`src/rtl/citadel_bridge_pkg.sv`:
```
// Shared definitions for the citadel command bridge: register offsets,
// STATUS bit positions and the command record sent to citadel_gen.
package citadel_bridge_pkg;

  // Register offsets within the 256-byte bus window
  localparam logic [7:0] OFF_CTRL       = 8'h00;
  localparam logic [7:0] OFF_EXEC       = 8'h04;
  localparam logic [7:0] OFF_RF_WE      = 8'h08;
  localparam logic [7:0] OFF_RF_ADDR    = 8'h0C;
  localparam logic [7:0] OFF_RF_WDATA   = 8'h10;
  localparam logic [7:0] OFF_FU_ID      = 8'h14;
  localparam logic [7:0] OFF_FU_OPCODE  = 8'h18;
  localparam logic [7:0] OFF_FU_RS0     = 8'h1C;
  localparam logic [7:0] OFF_FU_RS1     = 8'h20;
  localparam logic [7:0] OFF_FU_RS2     = 8'h24;
  localparam logic [7:0] OFF_FU_RD      = 8'h28;
  localparam logic [7:0] OFF_RDATA      = 8'h40;
  localparam logic [7:0] OFF_STATUS     = 8'h44;
  localparam logic [7:0] OFF_STATUS_CLR = 8'h48;

  // STATUS register layout
  localparam int ST_CMD_CNT_LSB  = 0;
  localparam int ST_RESP_CNT_LSB = 8;
  localparam int ST_CMD_OVF      = 16;
  localparam int ST_RESP_UDF     = 17;
  localparam int ST_CMD_FULL     = 18;
  localparam int ST_RESP_FULL    = 19;

  // Command record handed to citadel_gen (mirrors citadel_gen's command layout)
  typedef struct packed {
    logic        exec;
    logic        rf_we;
    logic [4:0]  rf_addr;
    logic [31:0] rf_wdata;
    logic [3:0]  fu_id;
    logic [7:0]  fu_opcode;
    logic [4:0]  fu_rs0;
    logic        fu_rs0_req;
    logic [4:0]  fu_rs1;
    logic        fu_rs1_req;
    logic [4:0]  fu_rs2;
    logic        fu_rs2_req;
    logic [4:0]  fu_rd;
  } citadel_gen_cmd_req_struct;

  localparam int CMD_W = $bits(citadel_gen_cmd_req_struct);

endpackage

```
`src/rtl/citadel_cmd_bridge_sync_fifo.sv`:
```
// Single-clock FIFO with occupancy count. Pushes into a full FIFO and pops
// from an empty FIFO are ignored. Head data is combinational from storage.
module sync_fifo #(
  parameter int WIDTH     = 32,
  parameter int DEPTH_POW = 2
) (
  input  logic                 clk_i,
  input  logic                 rst_n_i,
  input  logic                 push_i,
  input  logic [WIDTH-1:0]     wdata_i,
  input  logic                 pop_i,
  output logic [WIDTH-1:0]     rdata_o,
  output logic                 full_o,
  output logic                 empty_o,
  output logic [DEPTH_POW:0]   count_o
);

  localparam int DEPTH = 1 << DEPTH_POW;

  logic [WIDTH-1:0]     r_mem [DEPTH];
  logic [DEPTH_POW-1:0] r_wr_ptr;
  logic [DEPTH_POW-1:0] r_rd_ptr;
  logic [DEPTH_POW:0]   r_count;
  logic                 w_do_push;
  logic                 w_do_pop;

  // Full/empty come from the registered count, so both reflect the start of the cycle
  assign full_o    = (r_count == (DEPTH_POW+1)'(DEPTH));
  assign empty_o   = (r_count == '0);
  assign count_o   = r_count;
  assign w_do_push = push_i & ~full_o;
  assign w_do_pop  = pop_i & ~empty_o;
  assign rdata_o   = r_mem[r_rd_ptr];

  // Storage is not reset; only entries behind a valid count are ever observed
  always_ff @(posedge clk_i) begin
    if (w_do_push) r_mem[r_wr_ptr] <= wdata_i;
  end

  // Pointers wrap naturally at DEPTH; count tracks push minus pop
  always_ff @(posedge clk_i or negedge rst_n_i) begin
    if (!rst_n_i) begin
      r_wr_ptr <= '0;
      r_rd_ptr <= '0;
      r_count  <= '0;
    end else begin
      if (w_do_push) r_wr_ptr <= r_wr_ptr + 1'b1;
      if (w_do_pop)  r_rd_ptr <= r_rd_ptr + 1'b1;
      case ({w_do_push, w_do_pop})
        2'b10:   r_count <= r_count + 1'b1;
        2'b01:   r_count <= r_count - 1'b1;
        default: r_count <= r_count;
      endcase
    end
  end

endmodule

```
`src/rtl/citadel_cmd_bridge.sv`:
```
// UDM bus slave that stages citadel_gen commands, queues them in a CMD FIFO,
// and buffers citadel_gen responses in a RESP FIFO popped through RDATA.
//
// Bus handshake: bus_ack_o mirrors bus_req_i in the same cycle for every
// request. A read hitting the window returns bus_resp_o high for exactly one
// cycle, one cycle after the request, with bus_rdata_bo valid in that cycle.
// genfifo handshakes: a transfer happens on a clock edge where req and ack are
// both high; req never depends on ack.
module citadel_cmd_bridge
  import citadel_bridge_pkg::*;
#(
  parameter logic [31:0] BASE_ADDR      = 32'h10000000,
  parameter int          CMD_DEPTH_POW  = 2,
  parameter int          RESP_DEPTH_POW = 3
) (
  input  logic                      clk_i,
  input  logic                      rst_n_i,
  input  logic                      bus_req_i,
  input  logic                      bus_we_i,
  input  logic [31:0]               bus_addr_bi,
  input  logic [3:0]                bus_be_bi,
  input  logic [31:0]               bus_wdata_bi,
  output logic                      bus_ack_o,
  output logic                      bus_resp_o,
  output logic [31:0]               bus_rdata_bo,
  output logic                      cmd_req_genfifo_req_o,
  output citadel_gen_cmd_req_struct cmd_req_genfifo_wdata_bo,
  input  logic                      cmd_req_genfifo_ack_i,
  input  logic                      cmd_resp_genfifo_req_i,
  input  logic [31:0]               cmd_resp_genfifo_rdata_bi,
  output logic                      cmd_resp_genfifo_ack_o
);

  // Staging registers
  logic        r_exec;
  logic        r_rf_we;
  logic [4:0]  r_rf_addr;
  logic [31:0] r_rf_wdata;
  logic [3:0]  r_fu_id;
  logic [7:0]  r_fu_opcode;
  logic [4:0]  r_fu_rs0;
  logic [4:0]  r_fu_rs1;
  logic [4:0]  r_fu_rs2;
  logic [4:0]  r_fu_rd;
  logic [2:0]  r_rs_req;   // {rs2_req, rs1_req, rs0_req}

  // Sticky errors and read response
  logic        r_cmd_ovf;
  logic        r_resp_udf;
  logic        r_resp;
  logic [31:0] r_rdata;

  // Decode
  logic        w_hit;
  logic [7:0]  w_offset;
  logic        w_wr;
  logic        w_rd;
  logic        w_cmd_issue;
  logic        w_status_clr;
  logic        w_rdata_rd;
  logic        w_unused_be;

  // FIFO plumbing
  citadel_gen_cmd_req_struct w_cmd_new;
  logic [CMD_W-1:0]          w_cmd_head;
  logic                      w_cmd_push;
  logic                      w_cmd_pop;
  logic                      w_cmd_full;
  logic                      w_cmd_empty;
  logic [CMD_DEPTH_POW:0]    w_cmd_cnt;
  logic [31:0]               w_resp_head;
  logic                      w_resp_push;
  logic                      w_resp_pop;
  logic                      w_resp_full;
  logic                      w_resp_empty;
  logic [RESP_DEPTH_POW:0]   w_resp_cnt;
  logic [31:0]               w_status;
  logic [31:0]               w_rdata_mux;

  // Byte enables carry no meaning here: every access is a full word
  assign w_unused_be = ^bus_be_bi;

  assign w_hit        = (bus_addr_bi[31:8] == BASE_ADDR[31:8]);
  assign w_offset     = bus_addr_bi[7:0];
  assign w_wr         = bus_req_i & bus_we_i & w_hit;
  assign w_rd         = bus_req_i & ~bus_we_i & w_hit;
  assign bus_ack_o    = bus_req_i;
  assign w_cmd_issue  = w_wr & (w_offset == OFF_CTRL) & bus_wdata_bi[0];
  assign w_status_clr = w_wr & (w_offset == OFF_STATUS_CLR);
  assign w_rdata_rd   = w_rd & (w_offset == OFF_RDATA);

  // Full is taken from the start of the cycle, so a same-cycle pop cannot rescue an issue
  assign w_cmd_push  = w_cmd_issue & ~w_cmd_full;
  assign w_cmd_pop   = cmd_req_genfifo_req_o & cmd_req_genfifo_ack_i;
  assign w_resp_push = cmd_resp_genfifo_req_i & cmd_resp_genfifo_ack_o;
  assign w_resp_pop  = w_rdata_rd & ~w_resp_empty;

  assign cmd_req_genfifo_req_o    = ~w_cmd_empty;
  assign cmd_req_genfifo_wdata_bo = w_cmd_head;
  assign cmd_resp_genfifo_ack_o   = ~w_resp_full;
  assign bus_resp_o               = r_resp;
  assign bus_rdata_bo             = r_rdata;

  // Command pushed on CTRL: current staging plus the rs_req bits being written now
  always_comb begin
    w_cmd_new            = '0;
    w_cmd_new.exec       = r_exec;
    w_cmd_new.rf_we      = r_rf_we;
    w_cmd_new.rf_addr    = r_rf_addr;
    w_cmd_new.rf_wdata   = r_rf_wdata;
    w_cmd_new.fu_id      = r_fu_id;
    w_cmd_new.fu_opcode  = r_fu_opcode;
    w_cmd_new.fu_rs0     = r_fu_rs0;
    w_cmd_new.fu_rs0_req = bus_wdata_bi[1];
    w_cmd_new.fu_rs1     = r_fu_rs1;
    w_cmd_new.fu_rs1_req = bus_wdata_bi[2];
    w_cmd_new.fu_rs2     = r_fu_rs2;
    w_cmd_new.fu_rs2_req = bus_wdata_bi[3];
    w_cmd_new.fu_rd      = r_fu_rd;
  end

  sync_fifo #(
    .WIDTH     (CMD_W),
    .DEPTH_POW (CMD_DEPTH_POW)
  ) u_cmd_fifo (
    .clk_i   (clk_i),
    .rst_n_i (rst_n_i),
    .push_i  (w_cmd_push),
    .wdata_i (w_cmd_new),
    .pop_i   (w_cmd_pop),
    .rdata_o (w_cmd_head),
    .full_o  (w_cmd_full),
    .empty_o (w_cmd_empty),
    .count_o (w_cmd_cnt)
  );

  sync_fifo #(
    .WIDTH     (32),
    .DEPTH_POW (RESP_DEPTH_POW)
  ) u_resp_fifo (
    .clk_i   (clk_i),
    .rst_n_i (rst_n_i),
    .push_i  (w_resp_push),
    .wdata_i (cmd_resp_genfifo_rdata_bi),
    .pop_i   (w_resp_pop),
    .rdata_o (w_resp_head),
    .full_o  (w_resp_full),
    .empty_o (w_resp_empty),
    .count_o (w_resp_cnt)
  );

  // STATUS word assembly; counts are zero-extended into their byte lanes
  always_comb begin
    w_status = '0;
    w_status[ST_CMD_CNT_LSB +: 8]  = 8'(w_cmd_cnt);
    w_status[ST_RESP_CNT_LSB +: 8] = 8'(w_resp_cnt);
    w_status[ST_CMD_OVF]           = r_cmd_ovf;
    w_status[ST_RESP_UDF]          = r_resp_udf;
    w_status[ST_CMD_FULL]          = w_cmd_full;
    w_status[ST_RESP_FULL]         = w_resp_full;
  end

  // Read data selection by offset; unmapped offsets read as zero
  always_comb begin
    w_rdata_mux = '0;
    case (w_offset)
      OFF_CTRL:      w_rdata_mux = {28'b0, r_rs_req, 1'b0};
      OFF_EXEC:      w_rdata_mux = {31'b0, r_exec};
      OFF_RF_WE:     w_rdata_mux = {31'b0, r_rf_we};
      OFF_RF_ADDR:   w_rdata_mux = {27'b0, r_rf_addr};
      OFF_RF_WDATA:  w_rdata_mux = r_rf_wdata;
      OFF_FU_ID:     w_rdata_mux = {28'b0, r_fu_id};
      OFF_FU_OPCODE: w_rdata_mux = {24'b0, r_fu_opcode};
      OFF_FU_RS0:    w_rdata_mux = {27'b0, r_fu_rs0};
      OFF_FU_RS1:    w_rdata_mux = {27'b0, r_fu_rs1};
      OFF_FU_RS2:    w_rdata_mux = {27'b0, r_fu_rs2};
      OFF_FU_RD:     w_rdata_mux = {27'b0, r_fu_rd};
      OFF_RDATA:     w_rdata_mux = w_resp_empty ? 32'h0 : w_resp_head;
      OFF_STATUS:    w_rdata_mux = w_status;
      default:       w_rdata_mux = '0;
    endcase
  end

  // Staging register writes, truncated to each field's width
  always_ff @(posedge clk_i or negedge rst_n_i) begin
    if (!rst_n_i) begin
      r_exec      <= 1'b0;
      r_rf_we     <= 1'b0;
      r_rf_addr   <= '0;
      r_rf_wdata  <= '0;
      r_fu_id     <= '0;
      r_fu_opcode <= '0;
      r_fu_rs0    <= '0;
      r_fu_rs1    <= '0;
      r_fu_rs2    <= '0;
      r_fu_rd     <= '0;
      r_rs_req    <= '0;
    end else if (w_wr) begin
      case (w_offset)
        OFF_CTRL:      r_rs_req    <= bus_wdata_bi[3:1];
        OFF_EXEC:      r_exec      <= bus_wdata_bi[0];
        OFF_RF_WE:     r_rf_we     <= bus_wdata_bi[0];
        OFF_RF_ADDR:   r_rf_addr   <= bus_wdata_bi[4:0];
        OFF_RF_WDATA:  r_rf_wdata  <= bus_wdata_bi;
        OFF_FU_ID:     r_fu_id     <= bus_wdata_bi[3:0];
        OFF_FU_OPCODE: r_fu_opcode <= bus_wdata_bi[7:0];
        OFF_FU_RS0:    r_fu_rs0    <= bus_wdata_bi[4:0];
        OFF_FU_RS1:    r_fu_rs1    <= bus_wdata_bi[4:0];
        OFF_FU_RS2:    r_fu_rs2    <= bus_wdata_bi[4:0];
        OFF_FU_RD:     r_fu_rd     <= bus_wdata_bi[4:0];
        default:       ;
      endcase
    end
  end

  // Sticky error bits: set by the error event, cleared by write-1 to STATUS_CLR
  always_ff @(posedge clk_i or negedge rst_n_i) begin
    if (!rst_n_i) begin
      r_cmd_ovf  <= 1'b0;
      r_resp_udf <= 1'b0;
    end else begin
      if (w_cmd_issue && w_cmd_full)
        r_cmd_ovf <= 1'b1;
      else if (w_status_clr && bus_wdata_bi[ST_CMD_OVF])
        r_cmd_ovf <= 1'b0;
      if (w_rdata_rd && w_resp_empty)
        r_resp_udf <= 1'b1;
      else if (w_status_clr && bus_wdata_bi[ST_RESP_UDF])
        r_resp_udf <= 1'b0;
    end
  end

  // One-cycle read response for in-window reads; data is zero when idle
  always_ff @(posedge clk_i or negedge rst_n_i) begin
    if (!rst_n_i) begin
      r_resp  <= 1'b0;
      r_rdata <= '0;
    end else begin
      r_resp  <= w_rd;
      r_rdata <= w_rd ? w_rdata_mux : 32'h0;
    end
  end

endmodule

```
`config.mk`:
```
export PLATFORM = ihp-sg13g2
export DESIGN_NAME = citadel_cmd_bridge
export DESIGN_NICKNAME = d
export VERILOG_FILES = /design/src/rtl/citadel_bridge_pkg.sv /design/src/rtl/citadel_cmd_bridge_sync_fifo.sv /design/src/rtl/citadel_cmd_bridge.sv
export SDC_FILE = /design/constraint.sdc
export NUM_CORES = 1
export LEC_CHECK = 0
export BUFFER_PORTS_ARGS = -buffer_cell sg13g2_buf_4
export CAP_MARGIN = 10
export CORE_ASPECT_RATIO = 0.9
export CORE_MARGIN = 24
export CORE_UTILIZATION = 64
export CTS_CLUSTER_DIAMETER = 100
export DETAILED_ROUTE_END_ITERATION = 16
export PLACE_DENSITY = 0.85
export RECOVER_POWER = 50
export SYNTH_ARGS = -nofsm -noshare
export SYNTH_HDL_FRONTEND = slang
export SYNTH_SLANG_ARGS = --single-unit
```
`constraint.sdc`:
```
create_clock -name clk_i -period 2.2 [get_ports clk_i]
set_input_delay 0 -clock clk_i [delete_from_list [all_inputs] [get_ports clk_i]]
set_output_delay 0 -clock clk_i [all_outputs]
set_load 0.1 [all_outputs]
```
Yosys cells after proc, flatten, opt, wreduce, memory -nomap -nowiden
Memory sizes are Yosys's and may differ from the RTL's.
Index checks and enable logic that the tools add are counted.

storage, ports and cells
  bits in registers = 126
  bits in writable memories = 552
  input bits = 106
  output and inout port bits = 110
  word-level logic and storage cells = 107
  memories kept = 2

memory list
  name               words  bits a word  rd ports  clocked after Yosys merged registers in  write ports  line                                RTL
  u_cmd_fifo.r_mem   4      74           1         0                                        1            citadel_cmd_bridge_sync_fifo.sv:20  logic [WIDTH-1:0] r_mem [DEPTH];
  u_resp_fifo.r_mem  8      32           1         0                                        1            citadel_cmd_bridge_sync_fifo.sv:20

operators by class
  add/sub/neg operators = 8
  equality and inequality tests = 20
  muxes and demuxes = 13
  bitwise gates (word level) = 21
  reduce and logical (&&, ||, !) cells = 22

operators by type and width
  cell                  count
  $pmux 32 s13          1
  $mux 32               2
  $eq 8x5->1 const B    4
  $eq 24x21->1 const B  1
  $eq 8x6->1 const B    3
  $eq 8x7->1 const B    3
  $reduce_and 2->1      11
  $and 1x1->1           16
  $eq 8x4->1 const B    2
  $add 3x1->3 const B   3
  $eq 8x3->1 const B    1
  $logic_not 8->1       1
  $mux 1                8
  $pmux 4 s2            1
  $reduce_bool 2->1     4
  $pmux 3 s2            1
  $not 1->1             5
  $add 2x1->2 const B   2
  $add 4x1->4 const B   1
  $eq 2x1->1 const B    2
  $eq 2x2->1 const B    2
  $eq 4x4->1 const B    1
  $logic_and 1x1->1     4
  $logic_not 4->1       1
  other kinds (4)       4

Logic depth before layout (Yosys ltp)
Gate-level depths: netlist of the first run.

  depth in word-level cells = 8
  gate-level depth with buffers = 11
  gate-level depth less buffers = 5

Hierarchy
A second synthesis of the first run with hierarchy kept.

unflattened totals
  cells, all modules = 1976
  area total of the unflattened synthesis = 55969.9 um^2

modules (own cells, without submodules)
  module                    times used  cells an instance  area an instance (um^2)  seq. area each (um^2)
  sync_fifo at u_cmd_fifo   1           768                24659.5                  14843.6
  sync_fifo at u_resp_fifo  1           765                22124.8                  13031.0
  citadel_cmd_bridge        1           443                9185.6                   5339.8

Worst setup path before layout of the first run
Ideal clock, no wire load.

  kind = reg-to-reg
  from = reg u_resp_fifo.r_rd_ptr[0]
  to = reg r_rdata[23], in the netlist bus_rdata_bo[23]
  setup time = 124 ps
  data arrival time = 1253 ps
  data required time = 2076 ps
  path slack = 823 ps
  stages on the path, launching flop included = 8
  buffers on the path = 3
  period minus slack after synthesis = 1377 ps
  cells stage by stage = dfrbpq_1 buf_1 buf_2 buf_1 mux4_1 mux2_1 a22oi_1 nor2_1

between the ends
  word-level cells in the longest chain between the ends = 4

RTL lines
  what                      line                                RTL
  start: declaration        citadel_cmd_bridge_sync_fifo.sv:22  logic [DEPTH_POW-1:0] r_rd_ptr;
  start signal: assignment  citadel_cmd_bridge_sync_fifo.sv:48  if (w_do_pop) r_rd_ptr <= r_rd_ptr + 1'b1;
  $mem_v2 8x32              n/a
  $mux 32                   citadel_cmd_bridge.sv:178           OFF_RDATA: w_rdata_mux = w_resp_empty ? 32'h0 : w_resp_head;
  $pmux 32 s13              citadel_cmd_bridge.sv:166           case (w_offset)
  $mux 32                   citadel_cmd_bridge.sv:240           r_rdata <= w_rd ? w_rdata_mux : 32'h0;
  end signal: assignment    citadel_cmd_bridge.sv:240
  end: declaration          citadel_cmd_bridge.sv:51            logic [31:0] r_rdata;

Every way passes these cells.
A chain may end at the register's enable or synchronous reset.

Worst setup path after layout of the first run
  from = in bus_addr_bi[14]
  to = mem u_cmd_fifo.r_mem[2][5] in the netlist's numbering

between the ends
  word-level cells in the longest chain between the ends = 8

RTL lines
  what                          line                                RTL
  start: declaration            citadel_cmd_bridge.sv:20            input logic [31:0] bus_addr_bi,
  $eq 24x21->1                  citadel_cmd_bridge.sv:83            assign w_hit = (bus_addr_bi[31:8] == BASE_ADDR[31:8]);
  $and 1x1->1                   citadel_cmd_bridge.sv:85            assign w_wr = bus_req_i & bus_we_i & w_hit;
  $and 1x1->1 (2 in series)     citadel_cmd_bridge.sv:88            assign w_cmd_issue = w_wr & (w_offset == OFF_CTRL) & bus_wdata_bi[0];
  $and 1x1->1                   citadel_cmd_bridge.sv:93            assign w_cmd_push = w_cmd_issue & ~w_cmd_full;
  $and 1x1->1                   citadel_cmd_bridge_sync_fifo.sv:31  assign w_do_push = push_i & ~full_o;
  $mux 1                        citadel_cmd_bridge_sync_fifo.sv:37  if (w_do_push) r_mem[r_wr_ptr] <= wdata_i;
  $mux 1 (implied by the code)  citadel_cmd_bridge_sync_fifo.sv:37
  end: declaration              citadel_cmd_bridge_sync_fifo.sv:20

Every way passes these cells.

==> results of run 1 <==
-- report_power, final --
part	internal (mW)	switching (mW)	total, mW
clock	7.45	3.68	11.1
combinational	3.72	1.84	5.56
sequential	20.0	0.946	21.0
total	31.2	6.47	37.7
-- metrics by stage --
stage	hold slack, ps	instance area (um2)
4_1_cts	12.8	68600
3_5_place_dp	196	62300
5_1_grt	64.2	68000
3_3_place_gp	194	62300
6_report	112	68000
2_1_floorplan	79.2	60700
-- tightest hold or removal path: stages --
cell and delay (ps):
buf_4 80, nor4_2 70, nand3_1 50, nand3_1 80, nand3_1 60, a21oi_1 70
-- worst min-delay path by stage --
stage	slack, ps	cells after the start	startpoint	to
final	110	6	bus_addr_bi[5]	bus_rdata_bo[1]
after global routing	60	6	bus_addr_bi[5]	bus_rdata_bo[1]
after CTS	10	6	bus_addr_bi[5]	bus_rdata_bo[1]
after detailed placement	200	2	bus_wdata_bi[23]	r_rf_wdata[23]
after global placement	190	2	bus_wdata_bi[28]	r_rf_wdata[28]
after floorplan	80	1	bus_we_i	r_resp_udf
-- synthesized netlist by cell type --
library cell / instances / area share
a21o_1: 3 / 0.00067
a21oi_1: 21 / 0.0034
a221oi_1: 4 / 0.0010
a22oi_1: 38 / 0.0073
and2_1: 13 / 0.0021
and3_1: 8 / 0.0018
and4_1: 10 / 0.0026
buf_1: 176 / 0.023
buf_16: 13 / 0.010
buf_2: 45 / 0.0072
buf_4: 24 / 0.0061
buf_8: 23 / 0.0096
dfrbpq_1: 678 / 0.59
inv_1: 18 / 0.0017
mux2_1: 664 / 0.21
mux4_1: 139 / 0.093
nand2_1: 36 / 0.0046
nand2_2: 2 / 0.00038
nand2b_1: 9 / 0.0014
nand3_1: 28 / 0.0045
nand3b_1: 5 / 0.0011
nand4_1: 12 / 0.0023
nor2_1: 27 / 0.0035
nor2b_1: 9 / 0.0014
nor3_1: 10 / 0.0016
nor3_2: 1 / 0.00029
nor4_1: 10 / 0.0019
nor4_2: 5 / 0.0019
o21ai_1: 11 / 0.0018
or2_1: 5 / 0.00080
or3_1: 1 / 0.00022
or4_1: 1 / 0.00026
tiehi: 1 / 0.00013
xnor2_1: 11 / 0.0028
xor2_1: 1 / 0.00026
-- sequential cells by signal (all words and copies together), names as in the netlist, 2 cells and up --
signal and cells:
r_rf_wdata 32, u_cmd_fifo.r_rd_ptr 2, u_resp_fifo.r_mem 256, u_resp_fifo.r_rd_ptr 3, r_rf_addr 5, u_cmd_fifo.r_wr_ptr 2
r_fu_rs2 5, r_fu_opcode 8, r_fu_rs1 5, r_fu_rs0 5, u_cmd_fifo.r_mem 296, u_resp_fifo.r_wr_ptr 3
u_resp_fifo.count_o 4, r_fu_rd 5, r_fu_id 4, bus_rdata_bo 32, u_cmd_fifo.count_o 3, r_rs_req 3
-- layer usage --
layer | up-vias | share of wire | GRT usage
Metal5 | - | 0.0012 | 0.0000849
Metal4 | 20 | 0.028 | 0.00239
Metal2 | 9090 | 0.56 | 0.308
Metal1 | 9344 | - | -
Metal3 | 466 | 0.42 | 0.178
-- cell families (layout without fill, tap and decap cells) --
logic type             Yosys count  in the layout
other                            1            552
XOR/XNOR                        12             12
multiplexers                   803            803
buffers and inverters          299            623
AO/OA/AOI/OAI                   77             77
AND/OR/NAND/NOR                192            192
flip-flops                     678            678
-- area by class of cell --
cell class	instances	area (um2)
clock buffers	113	5130
clock inverters	1	7.26
fillers	2950	19700
inverters	18	98.0
multi-input cells	1084	20100
flip-flops and latches	678	33200
tie cells	552	4010
repair buffers	491	5400
==> impl_results.md, run 1 <==
* Outcome: complete, but fails checks
* Failing checks: max-fanout violations
* Initial Util at 0.646
* Xor and xnor area share after synthesis at 0.00307
* Final hold vios at 0
* CORE AREA at 87,700 um2
* Area grow syn2layout at 20.0%
* Simple-gate share of the synthesized area at 0.0327
* Reg2Reg Depth at 5
* Slew @ Worst Pin at 736 ps
* Final Max Tran Viols at 0
* Overflow after GRT at 0
* First-pass GRT wire length at 165 mm
* Fin crit share at 0.950
* Drt wl/cell at 37.5 um
* Final std cells w/o fill at 2,937
* Top Family by Delay on Critical Path: simple AND/OR/NAND/NOR gates
* Clk sink count at 678
* Sum Neg Setup Slack at 0 ps
* Min Tclk post-route at 2090 ps
* Ant diodes at 0
* DR pass1 iterations at 5
* Most common cell after layout, fill and taps aside: dfrbpq_1
* Top fanout value on the critical path at 8
* Layout cell share with drive strength beyond 1 at 0.102
* Pre-CTS WS at 230 ps
* DRT iter0 DRCs at 999
* Final Setup Violations at 0
* Cells after synthesis at 2,062
* Setup crit start: bus_addr_bi[14]
* Worst path slowest cell: nor4_1
* Initial antenna violation count at 0
* Crit. End Element: flip-flop
* Yosys cell types at 35
* Vias per Instance at 6.44
* Metal3 WL at 45.7 mm
* Clock-pin slew on the worst setup and hold paths at 20 ps
* Yosys warning total at 1
* WL Metal2 at 61.2 mm
* Hold buffer count at cts at 71
* Drt drc at 0
* GR Util All Layers at 0.118
* Clk Latency, worst-skew pair at 340 ps
* Critical R2R Capture: u_resp_fifo.r_mem[1][26]
* Final worst setup slack at 111 ps
* Worst Path Required at 2410 ps
* WP depth at 8
* CTS H-Tree Depth at 4
* CTS tree: done
* TritonCTS Buffers at 102
* Die W at 362 um
* Buffers on Ports at 211
* Total power at 37.7 mW
* Cts repair resizes at 0
* Via count at 18,900
* Main combinational cell family by area after synthesis: multiplexers
* # placed instances at 2,752
* Die footprint at 119,000 um2
* Max IR drop VDD at 7080 uV
* Final WL at 110 mm
* Kind of critical path: in2reg
* # rows at 74
* Worst r2r src: u_resp_fifo.count_o[1]
* CTS Root Cell: buf_16
* Post-layout util at 0.776
* DR WL Metal4 at 3.05 mm
* Most frequent CP cell: nor4_1
* P per Cell Area at 554 nW/um2
* Lkg Pwr at 1820 nW
* # Taps at 0
* Vias in the first global route at 20,600
* GPL Wtd Cong at 0.547
* Max Root-Sink Buffers at 3
* Hold Crit Class: in2reg
* Syn avg cell area at 27.5 um2
* Final HPWL DP at 79.8 mm
* Pins over their fanout limit at 1
* Setup Buffers After CTS at 0
* Maxcap violations at 0
* CP bufs+invs at 3
* Synthesized cell area at 56,700 um2
* Largest net degree at the start of global routing at 17
* # IOs at 216
* R2R Setup Slk at 170 ps
* Post-synthesis register bit count at 678
* Final ANT Viol Nets at 0
* Clock skew at 11.7 ps
* Most frequent cells in the layout: dfrbpq_1 (678), mux2_1 (664), tiehi (552)
* Critical path's largest stage delay at 570 ps
* Die H at 330 um
* Critical Path Sink: u_cmd_fifo.r_mem[2][5]
* Crit-path cells: dlygate4sd2_1 > nor4_1 > nand2_1 > nor4_1 > and4_1 > buf_8 > buf_1 > mux2_1
* Final nets at 3,033
* Slew Limit Headroom at 0.706
* Startpoint class of the critical path: primary input
* Seq/Total Area, Yosys at 0.586
* Achievable clock frequency at 0.479 GHz
* RSZ-0062 raised after global routing: false
* WP data arrival at 2300 ps
* Compound-Gate Fraction of Synth Area at 0.0141
* Multiplexer area fraction after synthesis at 0.306
(Power assumes the default switching activity.)
==> inputs of run 2 (changes only) <==
--- a/config.mk
+++ b/config.mk
@@ -5,11 +5,14 @@
 export SDC_FILE = /design/constraint.sdc
 export NUM_CORES = 1
 export LEC_CHECK = 0
+export ABC_AREA = 1
 export BUFFER_PORTS_ARGS = -buffer_cell sg13g2_buf_4
 export CAP_MARGIN = 10
+export CELL_PAD_IN_SITES_DETAIL_PLACEMENT = 0
+export CELL_PAD_IN_SITES_GLOBAL_PLACEMENT = 1
 export CORE_ASPECT_RATIO = 0.9
 export CORE_MARGIN = 24
-export CORE_UTILIZATION = 64
+export CORE_UTILIZATION = 52
 export CTS_CLUSTER_DIAMETER = 100
 export DETAILED_ROUTE_END_ITERATION = 16
 export PLACE_DENSITY = 0.85
==> impl_results.md, run 2 <==
* Outcome: complete, but fails checks
* Failing checks: max-fanout violations
* Final WL at 117 mm (+6.4%)
* Initial antenna violation count at 1 (+1)
* Initial Util at 0.526 (-0.121)
* WP data arrival at 2150 ps (-150 ps)
* DRT iter0 DRCs at 1,123 (+12%)
* Final std cells w/o fill at 4,435 (+51%)
* Final ANT Viol Nets at 0 (unchanged)
* Worst r2r src: u_resp_fifo.count_o[2]
* Lkg Pwr at 2830 nW (+55%)
* WP depth at 13 (+5)
* Sum Neg Setup Slack at 0 ps (unchanged)
* Max IR drop VDD at 12,500 uV (+77%)
* Setup crit start: u_resp_fifo.count_o[2]
* Final nets at 4,531 (+49%)
* Clk sink count at 678 (unchanged)
* Clk Latency, worst-skew pair at 350 ps (about the same)
* Critical R2R Capture: u_resp_fifo.r_mem[1][23]
* Max Root-Sink Buffers at 3 (unchanged)
* P per Cell Area at 570 nW/um2 (+3.0%)
* Most common cell after layout, fill and taps aside: dfrbpq_1
* Min Hold Slack at 56.4 ps (-55.4 ps)
* Slew @ Worst Pin at 527 ps (-210 ps)
* Area grow syn2layout at 22.9%
* Top cells by count, synth: dfrbpq_1 (678), a21oi_1 (605), nand2_1 (476), nor2_1 (427), o21ai_1 (296)
* Yosys warning total at 1 (unchanged)
* Achievable clock frequency at 0.514 GHz (+7.4%)
* Crit-path cells: nor2_1 > nand2_1 > inv_1 > nand2_1 > nand2_1 > inv_1 > nand2b_2 > nor3_1 > buf_1 > buf_2 > buf_1 > nand2_1 > o21ai_1
* Multi-input logic area at 19,100 um2 (-5.1%)
* Clock-pin slew on the worst setup and hold paths at 30 ps (about the same)
* R2R Setup Slk at 260 ps (+90 ps)
* Via count at 25,200 (+33%)
* Die H at 361 um (+9.4%)
* Fillers at 5,306 (+80%)
* GPL Wtd Cong at 0.523 (-4.3%)
* Synth area leader: dfrbpq_1
* Synthesized cell area at 56,700 um2 (about the same)
* Syn avg cell area at 17.0 um2 (-38%)
* Largest Register: u_cmd_fifo.r_mem
* CTS H-Tree Depth at 4 (unchanged)
* Reg2Reg Depth at 13 (+8)
* # placed instances at 4,251 (+54%)
* Placed cell areas at 63,800 um2 (+2.5%)
* Most frequent cell after synthesis: dfrbpq_1
* Registers with the most flip-flops: u_cmd_fifo.r_mem (296), u_resp_fifo.r_mem (256)
* Die W at 396 um (+9.5%)
* TritonCTS Buffers at 102 (unchanged)
* Vias in the first global route at 26,000 (+26%)
* Slew Limit Headroom at 0.790 (+0.0836)
* Yosys cell types at 35 (unchanged)
* Pins over their fanout limit at 1 (unchanged)
* Final hold vios at 0 (unchanged)
* Final HPWL DP at 91.8 mm (+15%)
* Max reg flops at 296 (unchanged)
* CTS tree: done
* Maxcap violations at 0 (unchanged)
* Top Family by Delay on Critical Path: buffers and inverters
* Final Max Tran Viols at 0 (unchanged)
* Most frequent CP cell: nand2_1
* Layout cell share with drive strength beyond 1 at 0.0834 (-0.0184)
* Worst Path Required at 2410 ps (about the same)
* # IOs at 216 (unchanged)
* Seq/Total Area, Yosys at 0.586 (about the same)
* Post-synthesis register bit count at 678 (unchanged)
* Largest net degree at the start of global routing at 17 (unchanged)
* Final worst setup slack at 255 ps (+144 ps)
* Clock skew at 8.56 ps (-3.13 ps)
* # rows at 82 (+11%)
* Kind of critical path: reg2reg
* Final instance area at 69,700 um2 (+2.5%)
* Cells after synthesis at 3,343 (+62%)
* Drt drc at 0 (unchanged)
* Overflow after GRT at 0 (unchanged)
* Buffers on Ports at 211 (unchanged)
* Synth top area share at 0.586 (about the same)
* Vias per Instance at 5.69 (-12%)
* Min Tclk post-route at 1940 ps (-144 ps)
* FF/Latch Area at 33,200 um2 (unchanged)
* Final Setup Violations at 0 (unchanged)
* Ant diodes at 0 (unchanged)
* Most frequent cells in the layout: dfrbpq_1 (678), a21oi_1 (607), tiehi (552)
* Die footprint at 143,000 um2 (+20%)
* Drt wl/cell at 26.4 um (-30%)
* DR pass1 iterations at 4 (-1)
* Top fanout value on the critical path at 8 (unchanged)
* CP bufs+invs at 5 (+2)
* Startpoint class of the critical path: flip-flop
* Most used DFF post-synth: dfrbpq_1
* Crit. End Element: flip-flop
* Total power at 39.7 mW (+5.5%)
* Post-layout util at 0.646 (-0.130)
* RSZ-0062 raised after global routing: false
* Fin crit share at 0.884 (-0.0655)
* Worst path slowest cell: buf_1
* GR Util All Layers at 0.105 (-0.0133)
* Synth area leaders: dfrbpq_1 (59%), a21oi_1 (9.7%), nand2_1 (6.1%)
* CORE AREA at 108,000 um2 (+23%)
* First-pass GRT wire length at 180 mm (+9.3%)
* Setup Buffers After CTS at 0 (unchanged)
* Critical Path Sink: u_resp_fifo.r_mem[1][23]
* Critical path's largest stage delay at 240 ps (-330 ps)
* Pre-CTS WS at 280 ps (+49.7 ps)
* CTS Root Cell: buf_16
* # Taps at 0 (unchanged)
* Hold Crit Class: in2reg
-- run 2: metal layers --
metal / GRT usage / part of all wire / wire length [um] / vias to the layer above
Metal5: 0 / 0.000026 / 3 / -
Metal4: 0 / 0.016 / 1870 / 2
Metal3: 0.181 / 0.48 / 55800 / 323
Metal2: 0.245 / 0.51 / 59500 / 11500
Metal1: - / - / - / 13400
-- run 2: cell families after synthesis --
family,count (synthesis),synth area share
other cells,1,0.000128
buf+inv,473,0.0762
xor+xnor,14,0.00358
compound gates,1084,0.183
flops,678,0.586
simple gates,1070,0.144
mux,23,0.00736
-- run 2: how the worst min path moves through the flow --
stage                               end  cells after the start                     startpoint
3_5_place_dp   u_resp_fifo.r_mem[1][28]                      3  cmd_resp_genfifo_rdata_bi[28]
2_1_floorplan           bus_rdata_bo[0]                      0                        rst_n_i
3_3_place_gp   u_resp_fifo.r_mem[1][28]                      3  cmd_resp_genfifo_rdata_bi[28]
4_1_cts                         r_rf_we                      5                 bus_addr_bi[3]
5_1_grt                     r_fu_rs0[0]                      5                 bus_addr_bi[3]
6_report                    r_fu_rs0[0]                      5                 bus_addr_bi[3]
-- run 2: timing repair --
action	in CTS	in global routing
resized for setup	0	0
endpoints found under the hold margin	316	0
hold buffers	70	0
-- run 2: cell type report --
class / count / share of cell area
clock inverters: 1 / 0.000104
multi-input cells: 2191 / 0.274
clock buffers: 113 / 0.0736
repair buffers: 690 / 0.101
flip-flops and latches: 678 / 0.477
tie cells: 552 / 0.0575
inverters: 210 / 0.0164
-- run 2: power breakdown --
group	internal, mW	switching, mW	total (mW)
Sequential	19.9	0.728	20.6
Combinational	2.37	5.57	7.94
Clock	7.45	3.73	11.2
-- run 2: worst register-to-register path: cells and delay by family, from the launching register on --
kind / cells / stage delay, ps
flops: 1 / 230
buf+inv: 5 / 860
compound gates: 1 / 50
simple gates: 7 / 670
==> inputs of run 3 (changes only) <==
--- a/config.mk
+++ b/config.mk
@@ -5,14 +5,13 @@
 export SDC_FILE = /design/constraint.sdc
 export NUM_CORES = 1
 export LEC_CHECK = 0
-export ABC_AREA = 1
 export BUFFER_PORTS_ARGS = -buffer_cell sg13g2_buf_4
 export CAP_MARGIN = 10
 export CELL_PAD_IN_SITES_DETAIL_PLACEMENT = 0
 export CELL_PAD_IN_SITES_GLOBAL_PLACEMENT = 1
 export CORE_ASPECT_RATIO = 0.9
 export CORE_MARGIN = 24
-export CORE_UTILIZATION = 52
+export CORE_UTILIZATION = 56
 export CTS_CLUSTER_DIAMETER = 100
 export DETAILED_ROUTE_END_ITERATION = 16
 export PLACE_DENSITY = 0.85
==> impl_results.md, run 3 (synthesized netlist as in run 1, its figures left out) <==
* Outcome: complete, but fails checks
* Failing checks: max-fanout violations
* GR Util All Layers at 0.0985 (-0.00664)
* Total power at 37.6 mW (-5.5%)
* CP bufs+invs at 4 (-1)
* Maxcap violations at 0 (unchanged)
* R2R Setup Slk at 210 ps (-50 ps)
* Clock-pin slew on the worst setup and hold paths at 20 ps (about the same)
* Max IR drop VDD at 16,100 uV (+29%)
* Achievable clock frequency at 0.479 GHz (-6.8%)
* Power share of the clock group at 0.297 (+0.016)
* Die W at 383 um (-3.2%)
* Min Tclk post-route at 2090 ps (+141 ps)
* Most frequent CP cell: buf_1
* Fillers at 4,141 (-22%)
* CORE AREA at 100,000 um2 (-7.2%)
* Int Pwr at 31.3 mW (+5.2%)
* Worst Path Required at 2430 ps (+20 ps)
* First-pass GRT wire length at 154 mm (-14%)
* Die H at 350 um (-3.2%)
* Clock skew at 22.1 ps (+13.5 ps)
* Drt wl/cell at 35.0 um (+33%)
* Clk sink count at 678 (unchanged)
* Pins over their fanout limit at 1 (unchanged)
* GPL Wtd Cong at 0.505 (-3.6%)
* Via count at 18,200 (-28%)
* Drt drc at 0 (unchanged)
* RSZ-0062 raised after global routing: false
* DR pass1 iterations at 5 (+1)
* Sw Ratio at 0.168 (-0.0846)
* Final nets at 3,032 (-33%)
* Combinational share of power at 0.147 (-0.053)
* Max Root-Sink Buffers at 3 (unchanged)
* Slew Limit Headroom at 0.675 (-0.115)
* Die footprint at 134,000 um2 (-6.3%)
* Crit-path cells: dlygate4sd2_1 > nor4_1 > nand4_1 > nor4_1 > buf_1 > and2_1 > buf_1 > buf_1 > mux2_1
* Max reg flops at 296 (unchanged)
* Startpoint class of the critical path: primary input
* Cts repair resizes at 0 (unchanged)
* Ant diodes at 0 (unchanged)
* TritonCTS Buffers at 103 (+0.98%)
* Buffers on Ports at 211 (unchanged)
* Initial Util at 0.566 (+0.0407)
* Slew @ Worst Pin at 814 ps (+287 ps)
* Setup crit start: bus_addr_bi[13]
* Clk Latency, worst-skew pair at 350 ps (about the same)
* Most common cell after layout, fill and taps aside: dfrbpq_1
* Worst path slowest cell: nor4_1
* Largest net degree at the start of global routing at 17 (unchanged)
* Final Max Tran Viols at 0 (unchanged)
* Fin crit share at 0.948 (+0.0643)
* Final hold vios at 0 (unchanged)
* Final WL at 103 mm (-12%)
* Sum Neg Setup Slack at 0 ps (unchanged)
* Top Family by Delay on Critical Path: simple AND/OR/NAND/NOR gates
* Layout cell share with drive strength beyond 1 at 0.109 (+0.0252)
* Crit. End Element: flip-flop
* CTS Root Cell: buf_16
* # Taps at 0 (unchanged)
* # IOs at 216 (unchanged)
* Vias per Instance at 6.21 (+9.2%)
* Lkg Pwr at 2540 nW (-10%)
* Final instance area at 68,200 um2 (-2.2%)
* WP depth at 9 (-4)
* DRT iter0 DRCs at 803 (-28%)
* Area grow syn2layout at 20.3%
* Kind of critical path: in2reg
* Placed cell areas at 62,300 um2 (-2.3%)
* Critical Path Sink: u_cmd_fifo.r_mem[3][16]
* Most frequent cells in the layout: dfrbpq_1 (678), mux2_1 (664), tiehi (552)
* Top fanout value on the critical path at 8 (unchanged)
* Largest Register: u_cmd_fifo.r_mem
* Flop pwr share at 0.556 (+0.037)
* Final HPWL DP at 78.7 mm (-14%)
* CTS tree: done
* Final ANT Viol Nets at 0 (unchanged)
* Final Setup Violations at 0 (unchanged)
* Overflow after GRT at 0 (unchanged)
* CTS H-Tree Depth at 4 (unchanged)
* WP data arrival at 2310 ps (+160 ps)
* Reg2Reg Depth at 5 (-8)
* Critical R2R Capture: u_resp_fifo.r_mem[6][31]
* P per Cell Area at 551 nW/um2 (-3.4%)
* Hold Crit Class: in2reg
* Worst r2r src: u_resp_fifo.count_o[0]
* Registers with the most flip-flops: u_cmd_fifo.r_mem (296), u_resp_fifo.r_mem (256)
* Net Switching at 6.30 mW (-37%)
* Initial antenna violation count at 0 (-1)
* # rows at 79 (-3.7%)
* Vias in the first global route at 19,900 (-23%)
* Critical path's largest stage delay at 470 ps (+230 ps)
[run 3: cell count changes in the layout (fill, tap and decap cells not counted), moves of 80 or more]
cell	before	now
mux2_1	23	664
a21oi_1	607	21
nand2_1	476	38
nor2_1	427	27
o21ai_1	296	11
buf_1	417	219
inv_1	210	19
mux4_1	0	139
a22oi_1	129	38
nand3_1	108	28
[run 3: worst min-delay path, stage by stage]
cell and delay, ps:
buf_4 70, nand2b_1 50, nor2_1 80, nand2_1 60, mux2_1 100
[run 3: power groups by stage]
stage | registers [mW] | logic (mW) | clock network (mW)
CTS | 20.9 | 5.58 | 11.3
finish | 20.9 | 5.54 | 11.2
global route | 21.1 | 5.91 | 11.7
floorplan | 20.6 | 4.65 | 0
global placement | 20.9 | 5.34 | 0
detailed placement | 21.0 | 5.45 | 0
[run 3: layer usage]
metal   vias to the layer above  wire length, um  track usage
Metal1                     9318                -            -
Metal2                     8628            60800        0.267
Metal3                      295            40000        0.139
Metal4                        5             1940      0.00101
Metal5                        -               33            0
[run 3: stage by stage]
stage / cells / util / setup slack, ps / hold slack (ps)
2_1_floorplan: 2613 / - / 823 / 79.2
3_3_place_gp: 2752 / 0.623 / 173 / 195
3_5_place_dp: 2752 / 0.623 / 159 / 198
4_1_cts: 2936 / 0.686 / 133 / 5.10
5_1_grt: 2937 / 0.681 / 23.5 / 2.99
6_report: 2937 / 0.681 / 114 / 98.0
[run 3: cell type report]
class,count,area (um2),share of cell area
tie cells,552,4010,0.0588
inverters,18,98.0,0.00144
multi-input cells,1084,20100,0.296
clock buffers,114,5170,0.0759
flip-flops and latches,678,33200,0.487
clock inverters,2,16.3,0.000240
repair buffers,489,5510,0.0808
[run 3: how the worst min path moves through the flow]
stage	startpoint	endpoint	slack, ps	depth (start not counted)
after floorplan	bus_we_i	r_resp_udf	80	1
after global placement	bus_wdata_bi[26]	r_rf_wdata[26]	190	2
after detailed placement	bus_wdata_bi[28]	r_rf_wdata[28]	200	2
after CTS	rst_n_i	r_fu_rs0[4]	5	2
after global routing	bus_addr_bi[1]	bus_rdata_bo[1]	3	4
final	bus_addr_bi[2]	r_exec	100	5
[run 3: timing repair]
action / 4_1_cts / 5_1_grt
hold endpoints to repair: 327 / 4
setup buffers: 0 / 0
hold buffers: 68 / 1
